==> src/rtl/vga_sync.sv <==
// VGA timing generator with registered colour/sync outputs; optional frame_tick under VGA_SYNC_FRAME_TICK_EN.
// Latency: rgb_out/hsync/vsync lag (x,y) by one pixel period; free-running, no backpressure.
module vga_sync #(
    parameter int unsigned H_VISIBLE = 640,
    parameter int unsigned H_FRONT   = 16,
    parameter int unsigned H_SYNC    = 96,
    parameter int unsigned H_BACK    = 48,
    parameter int unsigned V_VISIBLE = 480,
    parameter int unsigned V_FRONT   = 10,
    parameter int unsigned V_SYNC    = 2,
    parameter int unsigned V_BACK    = 33
) (
    input  logic        clk,
    input  logic        rst,
    output logic [10:0] x,
    output logic [10:0] y,
    input  logic [7:0]  rgb_in,
    output logic [7:0]  rgb_out,
    output logic        hsync,
    output logic        vsync,
    output logic        video_on,
    output logic        pix_tick
`ifdef VGA_SYNC_FRAME_TICK_EN
    ,
    output logic        frame_tick
`endif
);

    localparam int unsigned H_TOTAL = H_VISIBLE + H_FRONT + H_SYNC + H_BACK;
    localparam int unsigned V_TOTAL = V_VISIBLE + V_FRONT + V_SYNC + V_BACK;

    localparam logic [10:0] H_LAST   = 11'(H_TOTAL - 1);
    localparam logic [10:0] V_LAST   = 11'(V_TOTAL - 1);
    localparam logic [10:0] H_VIS    = 11'(H_VISIBLE);
    localparam logic [10:0] V_VIS    = 11'(V_VISIBLE);
    localparam logic [10:0] HS_FIRST = 11'(H_VISIBLE + H_FRONT);
    localparam logic [10:0] HS_LAST  = 11'(H_VISIBLE + H_FRONT + H_SYNC - 1);
    localparam logic [10:0] VS_FIRST = 11'(V_VISIBLE + V_FRONT);
    localparam logic [10:0] VS_LAST  = 11'(V_VISIBLE + V_FRONT + V_SYNC - 1);

    logic        phase_q,   phase_d;
    logic [10:0] h_cnt_q,   h_cnt_d;
    logic [10:0] v_cnt_q,   v_cnt_d;
    logic [7:0]  rgb_out_q, rgb_out_d;
    logic        hsync_q,   hsync_d;
    logic        vsync_q,   vsync_d;
    logic        h_wrap;
    logic        v_wrap;

    assign pix_tick = phase_q;
    assign h_wrap   = (h_cnt_q == H_LAST);
    assign v_wrap   = (v_cnt_q == V_LAST);
    assign video_on = (h_cnt_q < H_VIS) && (v_cnt_q < V_VIS);

    assign x       = h_cnt_q;
    assign y       = v_cnt_q;
    assign rgb_out = rgb_out_q;
    assign hsync   = hsync_q;
    assign vsync   = vsync_q;

    always_comb begin
        phase_d   = ~phase_q;
        h_cnt_d   = h_cnt_q;
        v_cnt_d   = v_cnt_q;
        rgb_out_d = rgb_out_q;
        hsync_d   = hsync_q;
        vsync_d   = vsync_q;
        if (pix_tick) begin
            // Sync and colour are sampled from the pre-increment position, so all
            // three outputs share the same one-pixel delay relative to (x,y).
            rgb_out_d = video_on ? rgb_in : 8'h00;
            hsync_d   = !((h_cnt_q >= HS_FIRST) && (h_cnt_q <= HS_LAST));
            vsync_d   = !((v_cnt_q >= VS_FIRST) && (v_cnt_q <= VS_LAST));
            if (h_wrap) begin
                h_cnt_d = 11'd0;
                v_cnt_d = v_wrap ? 11'd0 : v_cnt_q + 11'd1;
            end else begin
                h_cnt_d = h_cnt_q + 11'd1;
            end
        end
    end

    always_ff @(posedge clk) begin
        if (rst) begin
            phase_q   <= 1'b0;
            h_cnt_q   <= 11'd0;
            v_cnt_q   <= 11'd0;
            rgb_out_q <= 8'h00;
            hsync_q   <= 1'b1;
            vsync_q   <= 1'b1;
        end else begin
            phase_q   <= phase_d;
            h_cnt_q   <= h_cnt_d;
            v_cnt_q   <= v_cnt_d;
            rgb_out_q <= rgb_out_d;
            hsync_q   <= hsync_d;
            vsync_q   <= vsync_d;
        end
    end

`ifdef VGA_SYNC_FRAME_TICK_EN
    localparam logic [10:0] V_VIS_LAST = 11'(V_VISIBLE - 1);

    logic frame_tick_q, frame_tick_d;

    // Single-clk pulse: recomputed every clk so it drops on the following non-tick cycle.
    always_comb begin
        frame_tick_d = pix_tick && h_wrap && (v_cnt_q == V_VIS_LAST);
    end

    always_ff @(posedge clk) begin
        if (rst) begin
            frame_tick_q <= 1'b0;
        end else begin
            frame_tick_q <= frame_tick_d;
        end
    end

    assign frame_tick = frame_tick_q;
`endif

endmodule

==> config.mk <==
export PLATFORM = ihp-sg13g2
export DESIGN_NAME = vga_sync
export DESIGN_NICKNAME = d
export VERILOG_FILES = /design/src/rtl/vga_sync.sv
export SDC_FILE = /design/constraint.sdc
export NUM_CORES = 1
export LEC_CHECK = 0
export BUFFER_PORTS_ARGS = -buffer_cell sg13g2_buf_4
export CORE_UTILIZATION = 48
export CTS_CLUSTER_DIAMETER = 50
export CTS_CLUSTER_SIZE = 8
export DETAILED_ROUTE_END_ITERATION = 8
export GPL_TIMING_DRIVEN = 0
export PLACE_DENSITY_LB_ADDON = 0.25
export SYNTH_ARGS = -nofsm -noshare
export SYNTH_HDL_FRONTEND = slang
export SYNTH_SLANG_ARGS = --single-unit
==> constraint.sdc <==
create_clock -name clk -period 1.3 [get_ports clk]
set_input_delay 0.195 -clock clk [delete_from_list [all_inputs] [get_ports clk]]
set_output_delay 0.195 -clock clk [all_outputs]
set_load 0.1 [all_outputs]
==> flow_summary.yaml, run 1 <==
run_status:
  status: "completed"
synth:
  seq_area_frac_synth_pct: 54.3
  syn_inst: 169
  synth_top_area_share_pct: 54.3
  syn-mean-instance-area_um2: 17.6
  netlist.top_cell.by_area: "dfrbpq_1"
  ys_warn_count: 1
  syn_area_um2: 2980
  yosysUniqueCellTypes: 31
  ys_seq_elements: 33
  yosys-top-cells-area: "dfrbpq_1 (54%), xnor2_1 (5.9%), nor2_1 (4.4%)"
final_layout:
  diodes: 0
  layout-drive-gt1-share_pct: 27.0
  layout.nets: 287
  post-route-util_pct: 71.3
  area_growth_pct: 41.8
timing:
  rsz0062_at_grt: "true"
  slew_viol_final: 0
  fin_skew_ns: 0.00319
  layout_setup_ws_ns: 0.0617
  slew_headroom_pct: 85.6
  max_freq_mhz: 808
  drv_fanout: 0
  setup_violations: 0
  post-route-min-period_ns: 1.24
  post-route-period-util_pct: 95.3
  hold_violations: 0
  worst_pin_slew_ns: 0.361
place:
  post-dp-hpwl_mm: 4.37
  numPortBuffers: 42
  dpl_worst_slack_ns: -0.154
  gp_congestion: 0.502
floorplan:
  rows: 20
  die_w_um: 114
  fp.dieArea_um2: 12900
  num_io_pins: 44
  core_area_um2: 5910
  start_util_pct: 50.3
  die-height_um: 114
  tap_cells: 0
power_and_ir_drop:
  ir_worst_vdd_v: 0.00527
  p_leak_uw: 0.131
  p_int_uw: 1710
  seq_power_share_pct: 67.2
  power_density_nw_per_um2: 495
  power_switching_share_pct: 18.0
  p_sw_uw: 376
  power_frac_clock_pct: 24.7
  finalPower_uw: 2090
  combPwrFrac_pct: 8.0
routing:
  ant_nets: 0
  vias_per_cell: 5.23
  drc: 0
  drt-initial-drc-count: 67
  drt-total-wl_mm: 5.84
  dr.pass1.iters: 4
  wire_per_inst_um: 20.7
  routed-via-count: 1475
critical_path:
  worstSetupPathType: "reg2reg"
  reg2reg_depth: 6
  start_kind: "flop"
  worstPathArrival_ns: 1.35
  crit_required_ns: 1.41
  crit_fanout: 8
  cp-startpoint: "x[10]$_SDFFE_PP0P_"
  r2r_start: "x[10]$_SDFFE_PP0P_"
  end_kind: "flop"
min_path:
  hp-start: "rgb_in[7]"
  min_path_cells: 3
  hold_path.class: "in2reg"
cts:
  htreeDepth: 3
  clockBufferDepth: 2
  clkTransAtPathRegs_ns: 0.04
  clock-root-buffer: "buf_4"
  holdBufCountCts: 0
  cts_tree: "built"
  cts_made_buffers: 9
  clkSinkCount: 33
  clock_latency_ns: 0.22
global_routing:
  grt_max_degree: 9
  grt_pass1_vias: 1452
  grt_overflow: 0
  globalRouteTotalUtil_pct: 6.69
  antenna_found_initial: 0
  grt_first_pass_wirelength_mm: 9.19
flow_run:
  cap_violations: 0
critical path, cell delays in order, from the launching register on:
cell and delay [ns]:
dfrbpq_2 0.19, nand2b_2 0.10, or4_1 0.24, buf_8 0.11, nand2b_2 0.13, nor4_2 0.16
mux2_1 0.19
cell usage in the layout, fill, tap and decap left out, types with 5 or more instances in the layout:
cell / synthesis / routed
buf_4: 2 / 52
tiehi: 1 / 33
buf_1: 3 / 26
inv_1: 16 / 23
nor2_1: 18 / 18
dfrbpq_1: 33 / 17
dfrbpq_2: 0 / 16
xnor2_1: 12 / 12
a22oi_1: 10 / 10
nand2_1: 9 / 9
nor3_1: 8 / 8
a21oi_1: 7 / 7
nor4_1: 6 / 6
o21ai_1: 5 / 5
nand3_1: 5 / 5
nand2b_1: 6 / 5
xor2_1: 5 / 5
final cells by class:
class                   instances  area [µm²]
multi-input cells             113        1200
inverters                      16        87.1
clock buffers                   9         131
clock inverters                 7        38.1
repair buffers                 67         846
flip-flops and latches         33        1650
plain buffers                   4        36.3
tie cells                      33         240
fillers                       293        1700
sequential cells by signal, indices dropped and copies added, names as in the netlist:
register  count
rgb_out       8
y            11
hsync         1
pix_tick      1
x            11
vsync         1
synthesized netlist by cell type:
| cell type | instances |
|---|---|
| dfrbpq_1 | 33 |
| nor2_1 | 18 |
| inv_1 | 16 |
| xnor2_1 | 12 |
| a22oi_1 | 10 |
| nand2_1 | 9 |
| nor3_1 | 8 |
| a21oi_1 | 7 |
| nand2b_1 | 6 |
| nor4_1 | 6 |
| nand3_1 | 5 |
| o21ai_1 | 5 |
| xor2_1 | 5 |
| and3_1 | 3 |
| and4_1 | 3 |
| buf_1 | 3 |
| nand4_1 | 3 |
| or4_1 | 3 |
| buf_4 | 2 |
| and2_1 | 1 |
| and3_2 | 1 |
| and4_2 | 1 |
| buf_8 | 1 |
| mux2_1 | 1 |
| nand2b_2 | 1 |
| nand3b_1 | 1 |
| nor2_2 | 1 |
| nor2b_1 | 1 |
| nor4_2 | 1 |
| or2_1 | 1 |
| tiehi | 1 |
cell families after synthesis:
logic type / Yosys count / share of synthesized area (%)
compound gates: 22 / 7.31
xor+xnor: 17 / 8.29
buf+inv: 22 / 5.43
flops: 33 / 54.3
mux: 1 / 0.610
other cells: 1 / 0.244
simple gates: 73 / 23.8
worst paths after layout:
kind	slack, ns	end
max	0.06	y[8]$_SDFFE_PP0P_
min	0.14	rgb_out[7]$_SDFFE_PP0P_
max reg2reg	0.06	y[8]$_SDFFE_PP0P_
min reg2reg	0.32	hsync$_SDFFE_PP1P_
power groups by stage:
stage | logic (µW) | registers (µW) | clock network [µW]
after floorplan | 38.7 | 1490 | 0
final | 168 | 1400 | 516
after global placement | 159 | 1420 | 0
after global routing | 177 | 1410 | 583
after detailed placement | 165 | 1420 | 0
after CTS | 166 | 1400 | 533
metrics by stage:
stage | hold WS [ns] | instance area (µm²) | setup TNS [ns] | std cells
3_5_place_dp | 0.308 | 3880 | -0.852 | 248
6_report | 0.144 | 4220 | 0 | 282
3_3_place_gp | 0.295 | 3850 | 0 | 243
2_1_floorplan | 0.306 | 3240 | -0.0692 | 201
4_1_cts | 0.131 | 4080 | 0 | 267
5_1_grt | 0.125 | 4220 | -0.0195 | 282
layer usage:
layer	track usage [%]	wire length, µm	vias up	share of wire (%)
Metal5	0	0	-	0
Metal2	18.0	3160	651	54
Metal3	9.79	2530	32	43
Metal4	0	153	0	2.6
Metal1	-	-	792	-
what timing repair did:
action / in CTS / in global routing
resized for setup: 3 / 5
setup buffers: 3 / 17
pin swaps: 2 / 5
endpoints found under the setup margin: 14 / 12
Power figures use the tool's default switching activity.
==> run 2: changes to the inputs <==
- CTS_CLUSTER_DIAMETER: 50 -> 100
- PLACE_DENSITY: not set -> 0.74
- PLACE_DENSITY_LB_ADDON: 0.25 -> not set
==> flow_summary.yaml, run 2 (synthesized netlist as in run 1, its figures left out) <==
final_layout:
  final_cell_mix: "buf_4 (52), tiehi (33), buf_1 (28), inv_1 (23), nor2_1 (18)"
  nFillCells: 270
  final_common_cell: "buf_4"
  diodes: 0
  seq_area_um2: 1650
  final_area_um2: 4310
  layout-drive-gt1-share_pct: 27.9
  layout.nets: 292
  area_growth_pct: 44.7
  layout.cells.non_filler: 287
  multi_input_area_um2: 1210
timing:
  layout_setup_ws_ns: 0.0329
  hold_violations: 0
  whs_ns: 0.149
  drv_fanout: 0
  worst_pin_slew_ns: 0.346
  slew_viol_final: 0
  finalSetupTns_ns: 0
  post-route-period-util_pct: 97.5
  max_freq_mhz: 789
  rsz0062_at_grt: "true"
  slew_headroom_pct: 86.2
  post-route-min-period_ns: 1.27
  setup_violations: 0
  fin_skew_ns: 0.00414
place:
  post-dp-hpwl_mm: 4.39
  dp_cells: 248
  numPortBuffers: 42
  dpl_worst_slack_ns: -0.149
  place_area_um2: 3880
  gp_congestion: 0.507
power_and_ir_drop:
  seq_power_share_pct: 66.8
  p_leak_uw: 0.129
  power_frac_clock_pct: 25.2
  p_sw_uw: 387
  power_switching_share_pct: 18.4
  combPwrFrac_pct: 8.1
  p_int_uw: 1710
  power_density_nw_per_um2: 488
  ir_worst_vdd_v: 0.00495
critical_path:
  crit_slowest_cell: "or4_1"
  crit_buf_inv: 2
  r2r_start: "x[10]$_SDFFE_PP0P_"
  crit_family: "simple AND/OR/NAND/NOR gates"
  worstPathArrival_ns: 1.37
  cp-startpoint: "x[10]$_SDFFE_PP0P_"
  start_kind: "flop"
  cp_cell_sequence: "nand2b_1, or4_1, buf_8, buf_16, nand2b_2, nor4_2, mux2_1"
  crit_fanout: 3
  slowest_delay_ns: 0.22
  worstSetupPathType: "reg2reg"
  end_kind: "flop"
  crit_required_ns: 1.41
run_status:
  status: "completed"
cts:
  clockBufferDepth: 2
  clock_latency_ns: 0.22
  cts_made_buffers: 9
  clock-root-buffer: "buf_4"
  clkTransAtPathRegs_ns: 0.04
  holdBufCountCts: 0
  cts_tree: "built"
  htreeDepth: 3
  clkSinkCount: 33
global_routing:
  grt_max_degree: 9
  grt_overflow: 0
  grt_first_pass_wirelength_mm: 8.89
  globalRouteTotalUtil_pct: 6.46
  antenna_found_initial: 0
  grt_pass1_vias: 1403
flow_run:
  cap_violations: 0
routing:
  routed-via-count: 1513
  drt-total-wl_mm: 6.03
  wire_per_inst_um: 21.0
  ant_nets: 0
  vias_per_cell: 5.27
  drc: 0
  dr.pass1.iters: 4
  drt-initial-drc-count: 74
min_path:
  hold_path.class: "in2reg"
  hp-start: "rgb_in[4]"
floorplan:
  die_w_um: 114
  core_area_um2: 5910
  rows: 20
  tap_cells: 0
  die-height_um: 114
  num_io_pins: 44
  start_util_pct: 50.3
  fp.dieArea_um2: 12900
## run 2: final cells by class
cell class,instances,area share (%)
sequential,33,38.2
multi-input combinational,113,28.2
timing repair buffer,70,20.2
tie,33,5.56
clock buffer,9,3.03
inverter,16,2.02
buffer,6,1.94
clock inverter,7,0.885
## run 2: per-layer routing
metal / global-route usage [%] / wire (µm) / up-vias
Metal5: 0 / 0 / -
Metal4: 0 / 269 / 0
Metal3: 9.45 / 2470 / 53
Metal2: 17.4 / 3290 / 655
Metal1: - / - / 805
## run 2: power by group through the flow
stage,logic [µW],registers (µW),clock network [µW]
after floorplan,38.7,1490,0
after global placement,160,1420,0
after detailed placement,165,1420,0
after CTS,166,1400,538
after global routing,179,1400,583
final,170,1400,529
## run 2: per-stage QoR
step	power [µW]	utilization [%]
CTS	2110	69.0
floorplan	1530	-
detailed placement	1580	65.6
global route	2170	72.8
finish	2100	72.8
global placement	1580	65.0
## run 2: final timing paths
| path | end | slack [ns] | cells after the start |
|---|---|---|---|
| worst max-delay path | y[8]$_SDFFE_PP0P_ | 0.03 | 7 |
| worst min-delay path | rgb_out[4]$_SDFFE_PP0P_ | 0.15 | 3 |
| worst max register to register | y[8]$_SDFFE_PP0P_ | 0.03 | 7 |
| worst min register to register | hsync$_SDFFE_PP1P_ | 0.31 | 2 |
## run 2: what timing repair did
action | CTS | global route
setup endpoints to repair | 14 | 11
resized for setup | 3 | 7
pin swaps | 2 | 4
setup buffers | 3 | 20
## run 2: worst reg2reg max path, delay by kind of cell (launching register included)
kind                   cells  stage delay, ns
AND/OR/NAND/NOR            4            0.60
multiplexers               1            0.19
buffers and inverters      2            0.16
flip-flops                 1            0.20
==> run 3: changes to the inputs <==
- GPL_TIMING_DRIVEN: 0 -> 1
==> flow_summary.yaml, run 3 (synthesized netlist as in run 1, its figures left out) <==
cts:
  clkTransAtPathRegs_ns: 0.04
  clockBufferDepth: 2
  cts_made_buffers: 9
  clkSinkCount: 33
  clock_latency_ns: 0.23
  htreeDepth: 3
  cts_tree: "built"
  clock-root-buffer: "buf_4"
timing:
  slew_headroom_pct: 87.1
  fin_skew_ns: 0.00495
  drv_fanout: 0
  post-route-min-period_ns: 1.24
  post-route-period-util_pct: 95.3
  whs_ns: 0.132
  slew_viol_final: 0
  hold_violations: 0
  worst_pin_slew_ns: 0.322
  setup_violations: 0
  max_freq_mhz: 807
min_path:
  hold_path.class: "in2reg"
  min_path_cells: 2
floorplan:
  num_io_pins: 44
  die-height_um: 114
  die_w_um: 114
  core_area_um2: 5910
  tap_cells: 0
  start_util_pct: 50.3
  fp.dieArea_um2: 12900
  rows: 20
power_and_ir_drop:
  p_leak_uw: 0.137
  ir_worst_vdd_v: 0.00493
  combPwrFrac_pct: 7.7
  power_frac_clock_pct: 24.9
  seq_power_share_pct: 67.3
  power_density_nw_per_um2: 508
  power_switching_share_pct: 18.1
  p_int_uw: 1710
  p_sw_uw: 377
  finalPower_uw: 2080
global_routing:
  globalRouteTotalUtil_pct: 6.83
  grt_pass1_vias: 1500
  grt_overflow: 0
  grt_max_degree: 9
  antenna_found_initial: 0
  grt_first_pass_wirelength_mm: 9.35
critical_path:
  start_kind: "flop"
  cp_num_cells: 5
  crit_family: "simple AND/OR/NAND/NOR gates"
  crit_required_ns: 1.11
  crit_buf_inv: 3
  slowest_delay_ns: 0.23
  worstSetupPathType: "reg2out"
  crit_fanout: 5
  reg2reg_depth: 6
  cp_cell_sequence: "buf_2, nand4_1, nand3_1, inv_1, buf_4"
  worstPathArrival_ns: 1.04
  crit_slowest_cell: "nand4_1"
  end_kind: "output pin"
routing:
  drt-initial-drc-count: 92
  ant_nets: 0
  drc: 0
  wl_metal3_mm: 2.42
  route.metal4.wl_um: 46
  dr.pass1.iters: 4
  vias_per_cell: 5.25
  wire_per_inst_um: 21.7
  drt-total-wl_mm: 5.89
  routed-via-count: 1424
  wl_metal2_mm: 3.43
place:
  post-dp-hpwl_mm: 4.47
  numPortBuffers: 43
  gp_congestion: 0.523
final_layout:
  final_common_cell: "buf_4"
  area_growth_pct: 38.0
  final_cell_mix: "buf_4 (53), tiehi (33), inv_1 (23), nor2_1 (17), dfrbpq_1 (17)"
  layout.nets: 276
  layout-drive-gt1-share_pct: 29.2
  diodes: 0
run_status:
  status: "completed"
flow_run:
  cap_violations: 0
==> run 3: layout make-up <==
class | count | area (µm²)
tie cells | 33 | 240
clock buffers | 9 | 131
flip-flops and latches | 33 | 1650
clock inverters | 7 | 38.1
multi-input cells | 113 | 1200
inverters | 16 | 87.1
fillers | 292 | 1810
repair buffers | 60 | 760
==> run 3: per-layer routing <==
metal | track usage (%) | vias to the layer above | part of all wire (%)
Metal3 | 10.2 | 17 | 41
Metal5 | 0 | - | 0
Metal4 | 0 | 0 | 0.78
Metal2 | 18.1 | 635 | 58
Metal1 | - | 772 | -
==> run 3: worst reg2reg max path: cells and delay by family (launching register included) <==
kind | cells | stage delay, ns
AND/OR/NAND/NOR | 4 | 0.61
flip-flops | 1 | 0.21
buffers and inverters | 1 | 0.16
AO/OA/AOI/OAI | 1 | 0.09
==> run 3: final timing paths <==
kind,from,end,slack [ns]
max,y[7]$_SDFFE_PP0P_,video_on,0.06
min,rst,y[2]$_SDFFE_PP0P_,0.13
max reg2reg,x[1]$_SDFFE_PP0P_,y[2]$_SDFFE_PP0P_,0.10
min reg2reg,hsync$_SDFFE_PP1P_,hsync$_SDFFE_PP1P_,0.31
==> run 3: repair_timing <==
| action | 4_1_cts | 5_1_grt |
|---|---|---|
| setup buffers | 0 | 4 |
| resized for setup | 0 | 5 |
| setup endpoints to repair | 0 | 4 |
| hold buffers | 0 | 0 |
==> run 3: power by group through the flow <==
stage	logic (µW)	registers, µW	clock network (µW)
floorplan	38.7	1490	0
global placement	160	1420	0
detailed placement	160	1420	0
CTS	161	1400	535
global route	172	1400	583
finish	161	1400	519
==> run 3: stage by stage <==
step	setup TNS (ns)	setup slack, ns	instance area (µm²)	cells	util, %
after floorplan	-0.0692	-0.0438	3240	201	-
after global placement	0	0.113	3880	251	65.6
after detailed placement	0	0.114	3880	251	65.6
after CTS	0	0.0115	4050	267	68.5
after global routing	-0.0457	-0.0457	4110	271	69.4
final	0	0.0610	4110	271	69.4
